--- config.mk ---
export PLATFORM = ihp-sg13g2
export DESIGN_NAME = scan_sequencer
export DESIGN_NICKNAME = d
export VERILOG_FILES = /design/src/rtl/scan_sequencer.sv
export SDC_FILE = /design/constraint.sdc
export NUM_CORES = 1
export LEC_CHECK = 0
export BUFFER_PORTS_ARGS = -buffer_cell sg13g2_buf_2
export CAP_MARGIN = 30
export CORE_ASPECT_RATIO = 0.7
export CORE_UTILIZATION = 30
export CTS_BUF_LIST = sg13g2_buf_4 sg13g2_buf_8 sg13g2_buf_16
export CTS_CLUSTER_SIZE = 6
export DETAILED_ROUTE_END_ITERATION = 12
export GPL_ROUTABILITY_DRIVEN = 0
export GPL_TIMING_DRIVEN = 0
export PLACE_DENSITY = 0.47
export RECOVER_POWER = 25
export SLEW_MARGIN = 20
export SYNTH_ARGS = -nofsm -noshare
export SYNTH_HDL_FRONTEND = slang
export SYNTH_SLANG_ARGS = --single-unit
--- constraint.sdc ---
create_clock -name clk -period 1.1 [get_ports clk]
set_input_delay 0.055 -clock clk [delete_from_list [all_inputs] [get_ports clk]]
set_output_delay 0.055 -clock clk [all_outputs]
set_load 0.05 [all_outputs]
--- src/rtl/scan_sequencer.sv ---
// Scan sequencer for a 2-to-4 line decoder: steps through enabled lines in ascending order,
// holding each active for a programmable dwell with optional blanking between lines.
module scan_sequencer #(
  parameter int unsigned DWELL_W = 8
) (
  input  logic               clk,
  input  logic               rst_n,
  input  logic               run,
  input  logic [DWELL_W-1:0] dwell,
  input  logic [3:0]         blank,
  input  logic [3:0]         mask,
  output logic               a,
  output logic               b,
  output logic               en,
  output logic               wrap,
  output logic               busy
);

  localparam int unsigned CntW = (DWELL_W > 4) ? DWELL_W : 4;

  typedef enum logic [1:0] {StIdle, StActive, StBlank} state_e;

  state_e          state_q;
  logic [1:0]      addr_q;
  logic [CntW-1:0] cnt_q;
  logic            en_q;
  logic            wrap_q;
  logic            busy_q;

  logic [1:0]      low_idx;
  logic [1:0]      nxt_idx;
  logic [1:0]      cand;
  logic            found;
  logic            nxt_wrap;
  logic [CntW-1:0] dwell_ld;
  logic [CntW-1:0] blank_ld;

  always_comb begin
    low_idx = 2'd0;
    for (int i = 3; i >= 0; i--) begin
      if (mask[i]) low_idx = 2'(i);
    end
    // Search upward from current+1; the fourth candidate is the current line itself.
    nxt_idx = addr_q;
    cand    = addr_q;
    found   = 1'b0;
    for (int i = 1; i <= 4; i++) begin
      cand = addr_q + 2'(i);
      if (!found && mask[cand]) begin
        nxt_idx = cand;
        found   = 1'b1;
      end
    end
    nxt_wrap = (nxt_idx <= addr_q);
    dwell_ld = (dwell == '0) ? '0 : CntW'(dwell - DWELL_W'(1));
    blank_ld = CntW'(blank - 4'd1);
  end

  always_ff @(posedge clk or negedge rst_n) begin
    if (!rst_n) begin
      state_q <= StIdle;
      addr_q  <= 2'd0;
      cnt_q   <= '0;
      en_q    <= 1'b0;
      wrap_q  <= 1'b0;
      busy_q  <= 1'b0;
    end else begin
      wrap_q <= 1'b0;
      unique case (state_q)
        StIdle: begin
          en_q   <= 1'b0;
          busy_q <= 1'b0;
          if (run && (mask != 4'd0)) begin
            state_q <= StActive;
            addr_q  <= low_idx;
            cnt_q   <= dwell_ld;
            en_q    <= 1'b1;
            busy_q  <= 1'b1;
          end
        end
        StActive: begin
          if (cnt_q != '0) begin
            cnt_q <= cnt_q - CntW'(1);
          end else if (!run || (mask == 4'd0)) begin
            state_q <= StIdle;
            en_q    <= 1'b0;
            busy_q  <= 1'b0;
          end else if (blank == 4'd0) begin
            addr_q <= nxt_idx;
            wrap_q <= nxt_wrap;
            cnt_q  <= dwell_ld;
          end else begin
            state_q <= StBlank;
            cnt_q   <= blank_ld;
            en_q    <= 1'b0;
          end
        end
        StBlank: begin
          if (!run || ((cnt_q == '0) && (mask == 4'd0))) begin
            state_q <= StIdle;
            busy_q  <= 1'b0;
          end else if (cnt_q != '0) begin
            cnt_q <= cnt_q - CntW'(1);
          end else begin
            state_q <= StActive;
            addr_q  <= nxt_idx;
            wrap_q  <= nxt_wrap;
            cnt_q   <= dwell_ld;
            en_q    <= 1'b1;
          end
        end
        default: begin
          state_q <= StIdle;
          en_q    <= 1'b0;
          busy_q  <= 1'b0;
        end
      endcase
    end
  end

  assign a    = addr_q[1];
  assign b    = addr_q[0];
  assign en   = en_q;
  assign wrap = wrap_q;
  assign busy = busy_q;

endmodule
=== Word level (Yosys, flattened, before mapping) ===
Cells that the tools add are included.

* $add $sub $neg: 6
* Magnitude comparators: 5
* Eq/ne operators: 13
* Multiplexer cells: 58
* Reductions and logical operators: 24

{| class="wikitable"
|+ Operators with widths
! cell !! count
|-
| 8-bit two-way mux || 7
|-
| 2-bit two-way mux || 20
|-
| 8-bit case mux with 3 select lines || 1
|-
| 1-bit two-way mux || 21
|-
| 8-bit logical NOT || 2
|-
| 2-bit inequality test, second input constant || 8
|-
| 8-bit by 1-bit subtractor with 8-bit output, second input constant || 2
|-
| 2-bit by 3-bit less-than comparator with 1-bit output, second input constant || 4
|-
| 2-bit case mux with 3 select lines || 2
|-
| 4-bit AND reduction || 3
|-
| 3-bit inequality test, second input constant || 3
|-
| 1-bit binary-select mux with 2-bit select || 4
|-
| 4-bit logical NOT || 2
|-
| 8-bit nonzero test || 1
|-
| 7-bit AND reduction || 1
|-
| 1-bit case mux with 3 select lines || 2
|-
| 1-bit logical AND || 5
|-
| 4-bit by 1-bit subtractor with 5-bit output, second input constant || 1
|-
| 2-bit adder, second input constant || 2
|-
| 1-bit logical NOT || 4
|-
| 4-bit nonzero test || 1
|-
| 3-bit AND reduction || 1
|-
| 3-bit nonzero test || 1
|-
| 2-bit by 1-bit adder with 2-bit output, second input constant || 1
|-
| other kinds (6) || 7
|}

* Register bits: 15
* Input port bits: 19
* Output and inout port bits: 5
* Word-level logic and storage cells: 112

=== Longest topological paths before layout ===
Gate-level depths: netlist (run 1).

* Depth after elaboration: 18
* Mapped depth: 6

=== Worst setup path before layout (run 1) ===
Ideal clock, no wire load.

* Kind: reg-to-reg
* From: register cnt_q[4]
* To: register cnt_q[0]
* Data arrival time: 1.019 ns
* Required time: 0.981 ns
* Path slack: -0.037 ns
* Cell stages (with the launch flop): 7
* Path buffers: 1
* Period minus slack after synthesis: 1.137 ns
* Path through: dfrbpq_1 > or4_1 > buf_4 > o21ai_1 > a21oi_2 > mux2_1 > a21o_1

* Cells in the longest elaborated chain, start to end: 5

{| class="wikitable"
|+ Ends and longest elaborated chain
! item !! RTL line !! text
|-
| start: declaration || 25 || <nowiki>logic [CntW-1:0] cnt_q;</nowiki>
|-
| start signal: assignment || 76 || <nowiki>cnt_q <= dwell_ld;</nowiki>
|-
| start signal: assignment || 83 || <nowiki>cnt_q <= cnt_q - CntW'(1);</nowiki>
|-
| start signal: assignment || 91 || <nowiki>cnt_q <= dwell_ld;</nowiki>
|-
| 8-bit logical NOT || 99 || <nowiki>if (!run || ((cnt_q == '0) && (mask == 4'd0))) begin</nowiki>
|-
| 1-bit logical AND || 99 ||
|-
| 1-bit logical OR || 99 ||
|-
| 2-bit inequality test (no line) || -- ||
|-
| 4-bit AND reduction (no line) || -- ||
|}

Parallel ways exist; a longest one is shown, timed or not. The select of a mux whose other input is x is not followed.
A chain may end at the register's enable or synchronous reset.

=== Worst setup path in the final report (run 1) ===
* From: register cnt_q[3]
* To: register cnt_q[6]

* Cells in the longest elaborated chain, start to end: 5

{| class="wikitable"
|+ Ends and longest elaborated chain
! item
|-
| branches (longest 5 deep; another with 8-bit by 1-bit subtractor with 8-bit output)
|}

Several ways; the timed one is not identified. The select of a mux whose other input is x is not followed.

==> results.ini, run 1 <==
[synthesis]
synthSimpleGateAreaFrac_pct=35.1
synth_warnings=1
synth_comb_area_leader=simple AND/OR/NAND/NOR gates
seq_area_frac_synth_pct=27.7
synth.distinct_cells=33
avgSynthCellArea_um2=12.9
synth_compound_area_share_pct=27.2
ys_ff_latch=15
synth_fp_nets=225
synth.area.mux_share_pct=2.80
synthesis.area_um2=2650
synth_xor_area_share_pct=1.09
synth_cells=206

[critical_path]
worstPathRequired_ps=1160
endpoint_kind=flop
slowest_delay_ps=240
crit_buf_inv=3
worstPathArrival_ps=1320
worstSetupPathType=flop to flop
cp_common_cell=buf_8
worstPathCellList=or4_1, buf_8, buf_2, buf_8, nor4_2, a21o_1, a21oi_2, o21ai_1
critPathLaunchType=flop
path_delay_family=simple AND/OR/NAND/NOR gates
critPathMaxFanout=2
slowest_stage=or4_1

[grt]
top_usage_layer=Metal2
grt_use_metal3_pct=10.8
grt_use_metal2_pct=14.9
grt_max_degree=9
grt_pass1_vias=1934
gr-total-overflow=0
grtUsageTotal_pct=6.34
antenna_found_initial=0
use_metal4_pct=0.144
grt_pass1_wl_mm=11.9

[layout]
final_common_cell=buf_1
antenna_cells=0
syn_to_final_growth_pct=42.9
final_cell_mix=buf_1 (47), buf_2 (29), o21ai_1 (28)
layout-drive-gt1-share_pct=29.5
design_area_um2=3790
n_fill_cell=535
fin_nets=316

[die]
rows=20
tap_cells=0
pin_count=24
die_y_um=114
start_util_pct=31.4
core_um2=8460
die_w_um=147
dieArea_um2=16800

[power_and_ir_drop]
peakVddDrop_uv=24600
combPwrFrac_pct=59.6
power_frac_clock_pct=8.7
p_int_mw=2.39
power_density_nw_per_um2=1010
switchingPower_mw=1.43
p_sw_share_pct=37.5
power.leakage_nw=316
pwr-share-seq_pct=31.8

[placed_design]
portBuffers=21
dp_hpwl_mm=5.19
place_ws_ps=-438
place_area_um2=2940

[timing]
final.setup.tns_ps=-1510
finalSetupViolations=15
worst_slew_pin_slew_ps=458
max_clock_freq_mhz=791
maxSlewHeadroom_pct=81.7
fin_crit_sh_pct=115
maxSlewViolCount=0
hold_violations=0
period_needed_ps=1260
rsz0062_at_grt=true
setup_ws_ps=-164
holdWs_ps=151
drv_fanout=0
skew_ps=12.5

[drt]
drtIter0Drc=161
vias=1924
wl_mm=7.70
ant_nets=0
route.detailed.drc=0
drtPass1Iterations=4
wl_per_cell_um=25.8
via_per_inst=6.46

[outcome]
status=finished with violations
violations=negative setup slack

[clock_network]
cts_tree=built
htree_levels=2
cts_buffer_depth=2
cts_num_sinks=15
cts_buffers=5
path_clk_slew_ps=50
cts-root-buf=buf_4
clk_latency_ps=190

[run]
cap_violations=0

[hold_path]
hold_class=primary input to flop

worst min-delay path, cell delays in order:
cell      delay (ps)
buf_2             70
o21ai_1           50
a21oi_1           80
a221oi_1          50
power groups by stage:
stage / Combinational [mW] / Sequential, mW / Clock [mW]
CTS: 2.05 / 1.21 / 0.336
floorplan: 0.982 / 1.29 / 0
detailed placement: 1.44 / 1.24 / 0
finish: 2.28 / 1.21 / 0.331
global placement: 1.44 / 1.24 / 0
global route: 2.47 / 1.24 / 0.361
Yosys cell counts, drive strengths merged:
cell type  instances  area share [%]
o21ai             28             9.6
a21oi             23             8.1
nor2              16             4.6
dfrbpq            15              28
nor4              13             6.2
inv               10             2.1
nand2b            10             3.4
buf                9             4.0
nand2              9             2.5
nor3               9             3.1
nand3              8             2.7
a221oi             7             3.8
a22oi              7             2.9
nor2b              7             2.4
a21o               6             2.9
or2                5             1.8
or3                5             2.4
or4                5             2.7
mux2               4             2.8
and2               3             1.0
nand3b             3             1.4
and3               1            0.48
nand4              1            0.41
xnor2              1            0.55
xor2               1            0.55
per-stage QoR:
stage,power [mW],cells,util (%)
floorplan,2.27,206,-
global placement,2.68,227,33.7
detailed placement,2.69,239,34.7
CTS,3.59,290,42.8
global route,4.07,298,44.9
finish,3.82,298,44.9
worst paths after layout:
kind                       cells after the start  slack [ps]     start    endpoint
setup / recovery                               8        -160  cnt_q[3]    cnt_q[6]
hold / removal                                 4         150       run  state_q[0]
min in group asynchronous                      2         220     rst_n  state_q[1]
hold reg to reg                                2         310      busy        busy
max in group asynchronous                      3         560     rst_n    cnt_q[1]
setup reg to reg                               8        -160  cnt_q[3]    cnt_q[6]
layout make-up:
type | count | area, µm² | share of cell area, %
buffer | 9 | 140 | 3.68
clock buffer | 5 | 72.6 | 1.91
clock inverter | 3 | 16.3 | 0.430
inverter | 10 | 54.4 | 1.43
multi-input combinational | 172 | 1890 | 49.7
sequential | 15 | 753 | 19.8
timing repair buffer | 84 | 873 | 23.0
timing repair:
action                                  in CTS  in global routing
endpoints found under the hold margin        0                  0
endpoints found under the setup margin      15                 15
pin swaps                                   27                 26
gates resized for setup                     40                 17
setup buffers                               43                  9
hold buffers                                 0                  0
routing by layer:
layer   vias to the layer above  wire [µm]
Metal1                      968          -
Metal5                        -          0
Metal4                        0        383
Metal2                      879       3640
Metal3                       77       3680
cell families after synthesis:
family,count (synthesis)
XOR/XNOR,2
multiplexers,4
flip-flops,15
AND/OR/NAND/NOR,95
buffers and inverters,19
AO/OA/AOI/OAI,71
sequential cells by signal, indices dropped and copies added, names as in the netlist:
register,cells
state_q,2
addr_q,2
busy,1
cnt_q,8
en,1
wrap,1
(Power assumes the default switching activity.)
==> run 2: changes to the inputs <==
CAP_MARGIN = 10   (was 30)
clock period = 1 ns   (was 1.1 ns; I/O delays follow)
==> run 2 against run 1 <==
The run still ends with negative setup slack unresolved. Global-route usage about the same. First-iteration DRC count decreased by 37%. Count of clock-buffer cells in the layout unchanged. Combinational power increased by 12%. Worst hold slack improved by 7.9 ps. Cell count increased by 2.3%. Clock skew decreased by 2.8 ps. Critical path depth increased by 1. Clock power increased by 8.2%. Sequential cell count unchanged. Largest cell class unchanged. Largest power group unchanged. Highest routed layer is now Metal5.
==> results.ini, run 2 (same netlist as run 1, synthesis figures left out) <==
[critical_path]
endpoint_kind=flop
crit_buf_inv=4
r2r-start=cnt_q[2]
slowest_stage=dfrbpq_2
worstReg2RegEnd=cnt_q[3]
cp_common_cell=buf_1
regToRegSetupSlack_ps=-240
critPathMaxFanout=3
critPathLaunchType=flop
worstSetupPathType=flop to flop
slowest_delay_ps=190
worstPathArrival_ps=1310
rr_worst_depth=9
path_delay_family=compound AO/OA/AOI/OAI gates
worstPathCellList=buf_2, nor4_2, a221oi_1, buf_1, buf_1, buf_1, o21ai_1, o21ai_1, a21oi_1
worstPathRequired_ps=1070

[grt]
grt_pass1_wl_mm=11.9
grtUsageTotal_pct=6.33
grt_max_degree=9
antenna_found_initial=0
gr-total-overflow=0
grt_pass1_vias=1927

[power_and_ir_drop]
p_sw_share_pct=37.3
peakVddDrop_uv=11800
power_density_nw_per_um2=1100
power.leakage_nw=312
switchingPower_mw=1.58
power_frac_clock_pct=8.5
pwr-share-seq_pct=31.1
p_int_mw=2.66
combPwrFrac_pct=60.4

[drt]
vias=1913
ant_nets=0
drtPass1Iterations=4
via_per_inst=6.27
wl_mm=7.69
wl_per_cell_um=25.2
route.detailed.drc=0
drtIter0Drc=101

[layout]
largest_register=cnt_q
syn_to_final_growth_pct=44.8
final_cell_mix=buf_1 (59), o21ai_1 (28), buf_2 (27)
design_area_um2=3840
reg_top3=cnt_q: 8 flops, addr_q: 2 flops, state_q: 2 flops
layout-drive-gt1-share_pct=26.9
fin_nets=323
largest_reg_flops=8
n_fill_cell=527
final_common_cell=buf_1
antenna_cells=0
fin_util_pct=45.5

[hold_path]
min_path_cells=4
hold_path_end=state_q[0]
min_from=run
hold_class=primary input to flop

[timing]
setup_ws_ps=-240
worst_slew_pin_slew_ps=546
maxSlewViolCount=0
holdWs_ps=159
drv_fanout=0
rsz0062_at_grt=true
fin_crit_sh_pct=124
max_clock_freq_mhz=806
period_needed_ps=1240
finalSetupViolations=15
maxSlewHeadroom_pct=78.2
final.setup.tns_ps=-2580
hold_violations=0
skew_ps=9.73

[die]
start_util_pct=31.4
rows=20
die_y_um=114
dieArea_um2=16800
pin_count=24
die_w_um=147
core_um2=8460
tap_cells=0

[clock_network]
path_clk_slew_ps=50
cts_buffers=5
cts_buffer_depth=2
cts_tree=built
cts-root-buf=buf_4
cts_num_sinks=15
clk_latency_ps=190
htree_levels=2
ctsHoldBuffers=0

[placed_design]
place_ws_ps=-500
place_area_um2=2940
portBuffers=21
dp_hpwl_mm=5.27

[outcome]
status=finished with violations
violations=negative setup slack

[run]
cap_violations=0

[run 2: changes by cell type in the layout (fill, tap and decap cells not counted), sizes merged]
cell | before | now
buf | 98 | 105
[run 2: how the worst max path moves through the flow]
stage / start / endpoint / cells past startpoint
floorplan: cnt_q[4] / cnt_q[0] / 6
global placement: state_q[0] / cnt_q[7] / 6
detailed placement: cnt_q[0] / cnt_q[7] / 8
CTS: state_q[0] / cnt_q[7] / 7
global route: cnt_q[0] / cnt_q[3] / 9
finish: cnt_q[2] / cnt_q[3] / 9
[run 2: metal layers]
metal   wire, µm  global-route usage [%]  vias up
Metal5         8                       0        -
Metal3      3730                    10.9       59
Metal2      3650                    15.0      875
Metal1         -                       -      977
Metal4       307                       0        2
[run 2: timing repair]
item	CTS	global route
resized for setup	39	13
pin swaps	30	12
setup endpoints to repair	15	15
setup buffers	46	13
[run 2: final cells by class]
| class | count | area (µm²) | area share, % |
|---|---|---|---|
| Buffer | 9 | 140 | 3.64 |
| Clock buffer | 5 | 72.6 | 1.89 |
| Clock inverter | 3 | 16.3 | 0.425 |
| Inverter | 10 | 54.4 | 1.42 |
| Multi-Input combinational cell | 172 | 1890 | 49.1 |
| Sequential cell | 15 | 753 | 19.6 |
| Timing Repair Buffer | 91 | 920 | 23.9 |
[run 2: through the flow]
stage               total power [mW]  instances
floorplan                       2.50        206
global placement                2.95        227
detailed placement              2.96        239
CTS                             3.98        293
global route                    4.54        305
finish                          4.24        305
[run 2: tightest hold or removal path, stage by stage]
cell      delay, ps
buf_2            80
o21ai_1          70
a21oi_1          80
a221oi_1         40
[run 2: power groups by stage]
stage,clock network (mW),registers [mW],logic (mW)
floorplan,0,1.42,1.08
global placement,0,1.37,1.58
detailed placement,0,1.37,1.60
CTS,0.364,1.32,2.30
global route,0.412,1.34,2.78
finish,0.358,1.32,2.56
